<file path="config.mk">
export PLATFORM = ihp-sg13g2
export DESIGN_NAME = core_ifetch
export DESIGN_NICKNAME = d
export VERILOG_FILES = /design/src/rtl/core_pkg.sv /design/src/rtl/core_ifid_reg.sv /design/src/rtl/core_ifetch.sv
export SDC_FILE = /design/constraint.sdc
export NUM_CORES = 1
export LEC_CHECK = 0
export BUFFER_PORTS_ARGS = -buffer_cell sg13g2_buf_4
export CORE_UTILIZATION = 30
export CTS_BUF_LIST = sg13g2_buf_4
export CTS_CLUSTER_DIAMETER = 40
export DETAILED_ROUTE_END_ITERATION = 10
export HOLD_SLACK_MARGIN = 0.12
export PLACE_DENSITY = 0.58
export SLEW_MARGIN = 20
export SYNTH_ARGS = -nofsm -noshare
export SYNTH_HDL_FRONTEND = slang
export SYNTH_SLANG_ARGS = --single-unit
export TNS_END_PERCENT = 1
</file>
<file path="constraint.sdc">
create_clock -name CLK -period 9.85 [get_ports CLK]
set_clock_uncertainty 0.15 [all_clocks]
set_input_delay 2.955 -clock CLK [delete_from_list [all_inputs] [get_ports CLK]]
set_output_delay 2.955 -clock CLK [all_outputs]
set_load 0.1 [all_outputs]
</file>
<file path="src/rtl/core_pkg.sv">
// Shared definitions for the RV32I front end: word width, bubble encoding and
// the fetch FSM state type.
package core_pkg;

  localparam int XLEN = 32;

  // addi x0,x0,0
  localparam logic [XLEN-1:0] NOP_INSTR_DEF = 32'h0000_0013;

  typedef enum logic [1:0] {
    ST_IDLE = 2'd0,
    ST_REQ  = 2'd1,
    ST_WAIT = 2'd2,
    ST_HOLD = 2'd3
  } fetch_state_t;

endpackage

</file>
<file path="src/rtl/core_ifid_reg.sv">
// IF/ID pipeline register: flush beats write, a write with nothing delivered
// loads a bubble, otherwise the register holds.
module core_ifid_reg
  import core_pkg::*;
#(
  parameter logic [XLEN-1:0] NOP_INSTR = NOP_INSTR_DEF
) (
  input  logic            clk,
  input  logic            rst,
  input  logic            write,
  input  logic            flush,
  input  logic            load_valid,
  input  logic [XLEN-1:0] load_pc,
  input  logic [XLEN-1:0] load_instr,
  output logic [XLEN-1:0] ifid_pc,
  output logic [XLEN-1:0] ifid_instr,
  output logic            ifid_valid
);

  always_ff @(posedge clk or posedge rst) begin
    if (rst) begin
      ifid_pc    <= '0;
      ifid_instr <= NOP_INSTR;
      ifid_valid <= 1'b0;
    end else if (flush) begin
      ifid_instr <= NOP_INSTR;
      ifid_valid <= 1'b0;
    end else if (write) begin
      if (load_valid) begin
        ifid_pc    <= load_pc;
        ifid_instr <= load_instr;
        ifid_valid <= 1'b1;
      end else begin
        // PC is left as-is on a bubble; only the valid/instr pair matters
        ifid_instr <= NOP_INSTR;
        ifid_valid <= 1'b0;
      end
    end
  end

endmodule

</file>
<file path="src/rtl/core_ifetch.sv">
// Instruction-fetch stage: PC register, single-outstanding read on the
// instruction-memory channel, redirect handling and the IF/ID register.
module core_ifetch
  import core_pkg::*;
#(
  parameter logic [XLEN-1:0] RESET_PC  = 32'h0000_0000,
  parameter logic [XLEN-1:0] NOP_INSTR = NOP_INSTR_DEF
) (
  input  logic            CLK,
  input  logic            RST,
  input  logic            HCU_PC_WRITE,
  input  logic            HCU_IFID_WRITE,
  input  logic            HCU_IFID_FLUSH,
  input  logic            REDIRECT_VALID,
  input  logic [XLEN-1:0] REDIRECT_PC,
  output logic            IMEM_ARVALID,
  output logic [XLEN-1:0] IMEM_ARADDR,
  input  logic            IMEM_ARREADY,
  input  logic            IMEM_RVALID,
  input  logic [XLEN-1:0] IMEM_RDATA,
  output logic            IMEM_RREADY,
  output logic            HCU_IMEM_BUSY,
  output logic            HCU_IMEM_DONE,
  output logic [XLEN-1:0] IFID_PC,
  output logic [XLEN-1:0] IFID_INSTR,
  output logic            IFID_VALID
);

  fetch_state_t    state_reg, state_next;
  logic [XLEN-1:0] pc_reg, pc_next;
  logic [XLEN-1:0] buf_instr_reg, buf_instr_next;
  logic [XLEN-1:0] pend_pc_reg, pend_pc_next;
  logic            discard_reg, discard_next;

  logic            in_req, in_wait, in_hold;
  logic            advance;
  logic            load_valid;
  logic [XLEN-1:0] load_instr;
  logic [XLEN-1:0] redirect_target;
  logic [XLEN-1:0] pc_plus4;

  assign in_req          = (state_reg == ST_REQ);
  assign in_wait         = (state_reg == ST_WAIT);
  assign in_hold         = (state_reg == ST_HOLD);
  assign advance         = HCU_PC_WRITE & HCU_IFID_WRITE;
  assign redirect_target = REDIRECT_PC & ~32'd3;
  assign pc_plus4        = pc_reg + 32'd4;

  assign IMEM_ARVALID  = in_req;
  assign IMEM_ARADDR   = pc_reg;
  assign IMEM_RREADY   = in_wait;
  // Status depends only on state and memory/redirect inputs, never on HCU outputs
  assign HCU_IMEM_BUSY = in_req | (in_wait & ~IMEM_RVALID) | discard_reg;
  assign HCU_IMEM_DONE = in_wait & IMEM_RVALID & ~discard_reg & ~REDIRECT_VALID;

  assign load_valid = (HCU_IMEM_DONE & advance) | (in_hold & ~REDIRECT_VALID & advance);
  assign load_instr = in_hold ? buf_instr_reg : IMEM_RDATA;

  always_comb begin
    state_next     = state_reg;
    pc_next        = pc_reg;
    buf_instr_next = buf_instr_reg;
    pend_pc_next   = pend_pc_reg;
    discard_next   = discard_reg;
    case (state_reg)
      ST_IDLE: begin
        state_next = ST_REQ;
        if (REDIRECT_VALID) pc_next = redirect_target;
      end
      ST_REQ: begin
        // Address must stay stable mid-handshake, so a redirect is deferred
        if (REDIRECT_VALID) begin
          discard_next = 1'b1;
          pend_pc_next = redirect_target;
        end
        if (IMEM_ARREADY) state_next = ST_WAIT;
      end
      ST_WAIT: begin
        if (IMEM_RVALID) begin
          if (REDIRECT_VALID) begin
            pc_next      = redirect_target;
            discard_next = 1'b0;
            state_next   = ST_REQ;
          end else if (discard_reg) begin
            pc_next      = pend_pc_reg;
            discard_next = 1'b0;
            state_next   = ST_REQ;
          end else if (advance) begin
            pc_next    = pc_plus4;
            state_next = ST_REQ;
          end else begin
            buf_instr_next = IMEM_RDATA;
            state_next     = ST_HOLD;
          end
        end else if (REDIRECT_VALID) begin
          discard_next = 1'b1;
          pend_pc_next = redirect_target;
        end
      end
      ST_HOLD: begin
        if (REDIRECT_VALID) begin
          pc_next    = redirect_target;
          state_next = ST_REQ;
        end else if (advance) begin
          pc_next    = pc_plus4;
          state_next = ST_REQ;
        end
      end
      default: state_next = ST_IDLE;
    endcase
  end

  always_ff @(posedge CLK or posedge RST) begin
    if (RST) begin
      state_reg     <= ST_IDLE;
      pc_reg        <= RESET_PC;
      buf_instr_reg <= NOP_INSTR;
      pend_pc_reg   <= '0;
      discard_reg   <= 1'b0;
    end else begin
      state_reg     <= state_next;
      pc_reg        <= pc_next;
      buf_instr_reg <= buf_instr_next;
      pend_pc_reg   <= pend_pc_next;
      discard_reg   <= discard_next;
    end
  end

  core_ifid_reg #(
    .NOP_INSTR (NOP_INSTR)
  ) u_ifid (
    .clk        (CLK),
    .rst        (RST),
    .write      (HCU_IFID_WRITE),
    .flush      (HCU_IFID_FLUSH),
    .load_valid (load_valid),
    .load_pc    (pc_reg),
    .load_instr (load_instr),
    .ifid_pc    (IFID_PC),
    .ifid_instr (IFID_INSTR),
    .ifid_valid (IFID_VALID)
  );

endmodule

</file>
==> flow_metrics.py, run 1 <==
metrics = {
    "worst_setup_path": {
        "end_kind": "primary output",
        "worstRegToRegCells": 10,
        "path_buf_inv": 2,
        "crit_fanout": 8,
        "r2r_start": "state_reg[0]",
        "endpoint": "HCU_IMEM_DONE",
        "worstReg2RegEnd": "u_ifid.ifid_instr[16]",
        "critPathLaunchType": "input pin",
        "critPathRequiredTime_ns": 6.75,
        "crit_slowest_cell": "nand2b_1",
        "crit_chain": "buf_4 -> nand2b_1 -> nor3_1 -> buf_4",
        "regToRegSetupSlack_ns": 6.84,
        "max_stage_delay_ns": 0.24,
        "cp.depth": 4,
        "crit_top_cell": "buf_4",
        "critPathArrivalTime_ns": 3.72,
        "crit_type": "in -> out",
        "critPathTopFamily": "simple AND/OR/NAND/NOR gates",
        "setup.worst_path.start": "REDIRECT_VALID",
    },
    "timing": {
        "setup_tns_ns": 0,
        "rsz0062_at_grt": "no",
        "drv_fanout": 1,
        "max_slew.worst_pin.slew_ns": 0.975,
        "max_slew_margin": 0.611,
        "drv_slew": 0,
        "hold_viol_final": 0,
        "fmax_mhz": 146,
        "fin_crit_sh": 0.693,
        "timing.hold.ws_ns": 0.160,
        "finalCriticalPeriod_ns": 6.83,
        "setup_viol": 0,
    },
    "finish": {
        "n_antenna_cell": 0,
        "fin_nets": 1024,
        "area_growth_syn_to_layout_pct": 23.6,
        "post_route_cells_drive_above_1_share": 0.231,
        "final_common_cell": "buf_4",
        "register_area_mm2": 0.00774,
        "final_cell_mix": "215 x buf_4, 158 x dfrbpq_1, 118 x mux2_1",
        "n_fill_cell": 2816,
        "multi_input_area_mm2": 0.00531,
        "finish.utilization": 0.378,
    },
    "drt": {
        "drc": 0,
        "ant_nets": 0,
        "totalWireLength_mm": 30.9,
        "vias": 5996,
        "route.detailed.wl_per_inst_um": 32.5,
        "drtIter0Drc": 252,
        "vias_per_cell": 6.30,
        "dr.pass1.iters": 4,
    },
    "status": {
        "violations": "max-fanout violations",
        "status": "finished with violations",
    },
    "clocking": {
        "post_cts_resized": 0,
        "cts_buffer_depth": 3,
        "cts.clk_slew.worst_paths_ns": 0.04,
        "cts_hold_buffers": 0,
        "cts_sinks": 158,
        "cts_tree": "done",
        "cts_setup_buffers": 0,
        "clk_latency_ns": 0.39,
        "htree_levels": 5,
        "cts_inserted_buffers": 49,
        "clock-root-buffer": "buf_4",
    },
    "synthesis": {
        "ys_warn_count": 1,
        "synthCells": 708,
        "synthDistinctLibCells": 31,
        "ys.flop_type": "dfrbpq_1",
        "syn_area_per_cell_um2": 19.6,
        "ys_seq_area_frac": 0.558,
        "ys_ff_latch": 158,
        "synth_top_area_cell": "dfrbpq_1",
        "synthesis.area_mm2": 0.0139,
        "synthTopCellsByArea": "dfrbpq_1 56%, mux2_1 15%, a22oi_1 3.9%",
        "yosys.area.top_type_share": 0.558,
    },
    "die": {
        "ios": 173,
        "start_util": 0.306,
        "fp.dieH_um": 250,
        "dieWidth_um": 250,
        "rows": 56,
        "core-area_mm2": 0.0454,
        "taps": 0,
        "die_area_mm2": 0.0626,
    },
    "grt": {
        "grt-ovfl-total": 0,
        "grt_max_degree": 17,
        "grt_usage": 0.0666,
        "grt_pass1_vias": 6600,
        "antenna_found_initial": 0,
        "grt_first_pass_wirelength_mm": 47.6,
    },
    "min_path": {
        "worstHoldPathCells": 2,
        "min_path_type": "reg -> reg",
    },
    "place": {
        "dpl.hpwl_mm": 24.2,
        "gp_congestion": 0.542,
        "io_buffers": 166,
    },
    "power": {
        "p_per_area_mw_per_mm2": 150,
        "leakagePower_uw": 1.87,
        "peakVddDrop_mv": 2.13,
    },
    "run": {
        "maxCapViolCount": 0,
    },
}
## power breakdown
part           switching [uW]  internal (uW)
logic                     604            334
clock network             165            182
registers                 118           1180
total                     886           1690
## area by class of cell
cell class | instances | share of cell area
clock inverters | 2 | 0.000634
clock buffers | 49 | 0.0415
flip-flops and latches | 158 | 0.451
multi-input cells | 429 | 0.310
inverters | 56 | 0.0178
tie cells | 4 | 0.00169
repair buffers | 254 | 0.178
## tightest hold or removal path: stages, from the launching register on
cell,delay (ns)
dfrbpq_1,0.19
nor2_1,0.06
a21oi_1,0.03
## stage by stage
step	area, um^2	power [uW]	std cells	setup slack [ns]
6_report	17200	2580	952	3.02
5_1_grt	17200	2710	952	2.93
3_3_place_gp	16400	2240	901	3.00
3_5_place_dp	16400	2250	901	2.99
2_1_floorplan	13900	1990	711	2.57
4_1_cts	17200	2600	952	2.99
## synthesized netlist by cell type (all sizes together) (3+ instances only)
master / number
dfrbpq: 158
mux2: 119
buf: 64
inv: 56
a22oi: 50
o21ai: 38
a21oi: 26
nor2: 25
nand2: 22
a221oi: 21
nand3: 20
nand4: 18
nand2b: 17
nor3: 14
a21o: 11
and2: 8
and4: 7
nor2b: 7
nor4: 7
and3: 6
nand3b: 4
or3: 4
or4: 3
## per-layer routing
layer / GRT usage / vias up / part of all wire / routed length (um)
Metal5: 0 / - / 0 / 0
Metal3: 0.122 / 99 / 0.51 / 15700
Metal4: 0.00104 / 0 / 0.024 / 736
Metal1: - / 3142 / - / -
Metal2: 0.145 / 2755 / 0.47 / 14500
## cells by family (layout without fill, tap and decap cells)
| group | after synthesis | count (layout) | synth area share |
|---|---|---|---|
| other | 1 | 4 | 0.000523 |
| multiplexers | 119 | 119 | 0.156 |
| flip-flops | 158 | 158 | 0.558 |
| AO/OA/AOI/OAI | 146 | 146 | 0.113 |
| AND/OR/NAND/NOR | 164 | 164 | 0.114 |
| buffers and inverters | 120 | 361 | 0.0590 |
## worst min path at each step
stage,slack (ns),endpoint,startpoint
6_report,0.16,buf_instr_reg[1],buf_instr_reg[1]
5_1_grt,0.18,pend_pc_reg[18],pend_pc_reg[18]
4_1_cts,0.16,buf_instr_reg[0],buf_instr_reg[0]
3_5_place_dp,0.15,buf_instr_reg[0],buf_instr_reg[0]
3_3_place_gp,0.14,buf_instr_reg[4],buf_instr_reg[4]
2_1_floorplan,0.13,buf_instr_reg[0],buf_instr_reg[0]
(Power assumes the default switching activity.)
==> run 2: changes to the inputs <==
--- a/config.mk
+++ b/config.mk
@@ -11,7 +11,7 @@
 export CTS_CLUSTER_DIAMETER = 40
 export DETAILED_ROUTE_END_ITERATION = 10
 export HOLD_SLACK_MARGIN = 0.12
-export PLACE_DENSITY = 0.58
+export PLACE_DENSITY = 0.6
 export SLEW_MARGIN = 20
 export SYNTH_ARGS = -nofsm -noshare
 export SYNTH_HDL_FRONTEND = slang
==> constraint.sdc (replaced) <==
create_clock -name CLK -period 5.9 [get_ports CLK]
set_clock_uncertainty 0.15 [all_clocks]
set_input_delay 1.77 -clock CLK [delete_from_list [all_inputs] [get_ports CLK]]
set_output_delay 1.77 -clock CLK [all_outputs]
set_load 0.1 [all_outputs]
==> run 2 against run 1 <==
Against the previous run:
- core utilization hardly changed
- highest routed layer unchanged
- the flow still finishes with violations (max-fanout violations)
- global-route usage is 0.071 points lower
- cell area rose by 0.13%
==> flow_metrics.py, run 2 (synthesis results as in run 1) <==
metrics = {
    "worst_setup_path": {
        "setup.worst_path.start": "REDIRECT_VALID",
        "critPathLaunchType": "input pin",
        "critPathRequiredTime_ns": 3.98,
        "crit_fanout": 2,
        "crit_type": "in -> out",
        "end_kind": "primary output",
        "critPathArrivalTime_ns": 2.41,
        "r2r_start": "state_reg[1]",
    },
    "timing": {
        "max_slew_margin": 0.838,
        "rsz0062_at_grt": "no",
        "timing.hold.ws_ns": 0.160,
        "max_slew.worst_pin.slew_ns": 0.407,
        "hold_viol_final": 0,
        "finalCriticalPeriod_ns": 4.33,
        "setup_viol": 0,
        "fin_crit_sh": 0.734,
        "drv_fanout": 1,
        "setup_tns_ns": 0,
        "fmax_mhz": 231,
        "drv_slew": 0,
    },
    "drt": {
        "vias_per_cell": 6.30,
        "drtIter0Drc": 275,
        "drc": 0,
        "ant_nets": 0,
        "dr.pass1.iters": 4,
        "totalWireLength_mm": 30.9,
        "route.detailed.wl_per_inst_um": 32.4,
        "vias": 6020,
    },
    "finish": {
        "final_cell_mix": "215 x buf_4, 158 x dfrbpq_1, 118 x mux2_1",
        "area_growth_syn_to_layout_pct": 23.8,
        "instances_no_fill": 955,
        "final_common_cell": "buf_4",
        "fin_nets": 1027,
        "n_antenna_cell": 0,
        "post_route_cells_drive_above_1_share": 0.230,
    },
    "die": {
        "die_area_mm2": 0.0626,
        "ios": 173,
        "start_util": 0.306,
        "dieWidth_um": 250,
        "core-area_mm2": 0.0454,
        "fp.dieH_um": 250,
        "taps": 0,
        "rows": 56,
    },
    "place": {
        "io_buffers": 166,
        "place_inst": 904,
        "gp_congestion": 0.530,
        "dpl.hpwl_mm": 24.3,
    },
    "grt": {
        "grt_max_degree": 17,
        "grt_first_pass_wirelength_mm": 47.1,
        "grt_pass1_vias": 6499,
        "grt-ovfl-total": 0,
        "antenna_found_initial": 0,
        "grt_usage": 0.0659,
    },
    "clocking": {
        "cts_inserted_buffers": 49,
        "post_cts_resized": 0,
        "cts_sinks": 158,
        "cts_tree": "done",
        "clk_latency_ns": 0.39,
        "htree_levels": 5,
        "cts_hold_buffers": 0,
        "cts.clk_slew.worst_paths_ns": 0.04,
        "cts_setup_buffers": 0,
        "clock-root-buffer": "buf_4",
        "cts_buffer_depth": 3,
    },
    "power": {
        "leakagePower_uw": 1.87,
        "peakVddDrop_mv": 2.87,
        "p_per_area_mw_per_mm2": 251,
    },
    "min_path": {
        "hp-start": "buf_instr_reg[4]",
        "min_path_type": "reg -> reg",
    },
    "status": {
        "status": "finished with violations",
        "violations": "max-fanout violations",
    },
    "run": {
        "maxCapViolCount": 0,
    },
}
-- run 2: power breakdown --
group	internal [uW]	switching [uW]
Clock	304	273
Sequential	1960	197
Combinational	556	1010
-- run 2: path summary, 6_finish.rpt --
kind,slack [ns],end,cells after the start
worst max-delay path,1.57,HCU_IMEM_DONE,4
worst min-delay path,0.16,buf_instr_reg[4],2
worst max register to register,3.88,IMEM_ARADDR[31],10
worst min register to register,0.16,buf_instr_reg[4],2
max in group asynchronous,3.12,pend_pc_reg[26],6
min in group asynchronous,1.68,u_ifid.ifid_instr[0],3
-- run 2: metal layers --
metal,track usage,wire (um)
Metal2,0.150,15200
Metal5,0,0
Metal3,0.116,15200
Metal4,0.000417,568
-- run 2: layout make-up --
class                           count  area [um^2]
Sequential cell                   158         7740
Inverter                           56          305
Timing Repair Buffer              257         3070
Clock inverter                      2         10.9
Multi-Input combinational cell    429         5310
Fill cell                        2824        28200
Tie cell                            4         29.0
Clock buffer                       49          711
-- run 2: metrics by stage --
step | cell area [um^2] | utilization | setup WS, ns | power (uW)
2_1_floorplan | 13900 | - | 0.989 | 3320
3_3_place_gp | 16500 | 0.362 | 1.57 | 3740
3_5_place_dp | 16500 | 0.362 | 1.56 | 3760
4_1_cts | 17200 | 0.378 | 1.56 | 4330
5_1_grt | 17200 | 0.378 | 1.50 | 4510
6_report | 17200 | 0.378 | 1.57 | 4310
-- run 2: critical path, stage by stage --
cell	delay (ns)
buf_4	0.06
nand2b_1	0.09
nor3_1	0.23
buf_4	0.25
==> run 3: changes to the inputs <==
==> constraint.sdc (replaced) <==
create_clock -name CLK -period 3.9 [get_ports CLK]
set_clock_uncertainty 0.15 [all_clocks]
set_input_delay 1.17 -clock CLK [delete_from_list [all_inputs] [get_ports CLK]]
set_output_delay 1.17 -clock CLK [all_outputs]
set_load 0.1 [all_outputs]
==> run 3 against run 2 <==
Against the previous run:
- first-iteration DRC count down 21%
- worst hold slack improved by 0.0084 ns
- wire length rose by 1.4%
- die area unchanged
- cell area up 0.23%
- power rose by 52%
- combinational power increased by 53%
- sequential share of layout area fell by 0.10 points
- largest cell class unchanged
- the flow still finishes with violations (max-fanout violations)
- critical path depth is the same
- sequential cell count unchanged
- via count down 0.50%
- clock power up 53%
==> flow_metrics.py, run 3 (synthesis results as in run 1) <==
metrics = {
    "status": {
        "status": "finished with violations",
        "violations": "max-fanout violations",
    },
    "clocking": {
        "clk_latency_ns": 0.40,
        "cts.clk_slew.worst_paths_ns": 0.04,
        "htree_levels": 5,
        "cts_setup_buffers": 0,
        "cts_sinks": 158,
        "clock-root-buffer": "buf_4",
        "cts_tree": "done",
        "cts_hold_buffers": 0,
        "cts_buffer_depth": 3,
        "post_cts_resized": 0,
        "cts_inserted_buffers": 49,
    },
    "die": {
        "ios": 173,
        "fp.dieH_um": 250,
        "die_area_mm2": 0.0626,
        "dieWidth_um": 250,
        "taps": 0,
        "rows": 56,
        "core-area_mm2": 0.0454,
        "start_util": 0.306,
    },
    "finish": {
        "instances_no_fill": 959,
        "fin_nets": 1031,
        "n_antenna_cell": 0,
        "area_growth_syn_to_layout_pct": 24.1,
        "final_cell_mix": "215 x buf_4, 158 x dfrbpq_1, 118 x mux2_1",
        "post_route_cells_drive_above_1_share": 0.236,
        "final_common_cell": "buf_4",
    },
    "timing": {
        "fin_crit_sh": 0.811,
        "setup_viol": 0,
        "drv_slew": 0,
        "max_slew.worst_pin.slew_ns": 0.584,
        "rsz0062_at_grt": "no",
        "max_slew_margin": 0.767,
        "setup_tns_ns": 0,
        "fmax_mhz": 316,
        "timing.hold.ws_ns": 0.169,
        "fin_ws_ns": 0.736,
        "hold_viol_final": 0,
        "drv_fanout": 1,
        "finalCriticalPeriod_ns": 3.16,
    },
    "power": {
        "p_per_area_mw_per_mm2": 379,
        "leakagePower_uw": 1.86,
        "peakVddDrop_mv": 6.96,
    },
    "grt": {
        "grt_first_pass_wirelength_mm": 47.2,
        "antenna_found_initial": 0,
        "grt_util_metal2": 0.152,
        "grtUsagemetal4": 0.000904,
        "grt_usage": 0.0666,
        "grt_pass1_vias": 6477,
        "grt.busiest_layer": "Metal2",
        "globalRoutemetal3Util": 0.116,
        "grt_max_degree": 17,
        "grt-ovfl-total": 0,
    },
    "min_path": {
        "min_path_type": "reg -> reg",
    },
    "worst_setup_path": {
        "critPathArrivalTime_ns": 1.84,
        "crit_fanout": 8,
        "crit_type": "in -> out",
        "worstReg2RegEnd": "u_ifid.ifid_pc[28]",
        "regToRegSetupSlack_ns": 1.71,
        "r2r_start": "state_reg[0]",
        "critPathRequiredTime_ns": 2.58,
        "worstRegToRegCells": 9,
        "critPathLaunchType": "input pin",
        "setup.worst_path.start": "REDIRECT_VALID",
        "endpoint": "HCU_IMEM_DONE",
        "end_kind": "primary output",
    },
    "place": {
        "dpl.hpwl_mm": 24.5,
        "dp_worst_setup_slack_ns": 0.725,
        "place_inst": 908,
        "io_buffers": 166,
        "gp_congestion": 0.530,
    },
    "drt": {
        "route.detailed.wl_per_inst_um": 32.7,
        "dr.pass1.iters": 4,
        "vias": 5990,
        "drtIter0Drc": 217,
        "drc": 0,
        "ant_nets": 0,
        "vias_per_cell": 6.25,
        "totalWireLength_mm": 31.4,
    },
    "run": {
        "maxCapViolCount": 0,
    },
}
==> run 3: cell types whose count changed in the layout (fill, tap and decap cells not counted) <==
cell | previous run | this run
inv_1 | 58 | 57
buf_1 | 91 | 90
buf_2 | 0 | 5
inv_2 | 0 | 1
==> run 3: area by class of cell <==
cell class                 count  area (um^2)
clock buffer                  49          711
clock inverter                 2         10.9
fill                        2830        28200
inverter                      56          307
multi-input combinational    429         5310
sequential                   158         7740
tie                            4         29.0
timing repair buffer         261         3110
==> run 3: critical path: stages <==
cell	delay (ns)
buf_4	0.08
nand2b_1	0.10
nor3_1	0.24
buf_4	0.26
==> run 3: per-stage QoR <==
stage | util | cell area, um^2 | total power [uW]
global placement | 0.363 | 16500 | 5680
global route | 0.379 | 17200 | 6830
detailed placement | 0.363 | 16500 | 5690
CTS | 0.379 | 17200 | 6570
floorplan | - | 13900 | 5010
finish | 0.379 | 17200 | 6530
==> run 3: worst min-delay path by stage <==
stage | depth (start not counted) | endpoint | slack (ns) | start
finish | 1 | buf_instr_reg[22] | 0.17 | buf_instr_reg[22]
global route | 1 | buf_instr_reg[25] | 0.18 | buf_instr_reg[25]
CTS | 2 | buf_instr_reg[0] | 0.17 | buf_instr_reg[0]
detailed placement | 2 | buf_instr_reg[0] | 0.16 | buf_instr_reg[0]
global placement | 2 | buf_instr_reg[0] | 0.14 | buf_instr_reg[0]
floorplan | 2 | buf_instr_reg[0] | 0.13 | buf_instr_reg[0]
==> run 3: metal layers <==
| metal | up-vias | wire length, um |
|---|---|---|
| Metal3 | 51 | 15100 |
| Metal2 | 2784 | 15800 |
| Metal1 | 3155 | - |
| Metal5 | - | 0 |
| Metal4 | 0 | 368 |
==> run 3: power by group <==
group,internal [uW],total (uW),switching (uW)
registers,2970,3270,298
logic,848,2380,1530
clock network,460,883,421
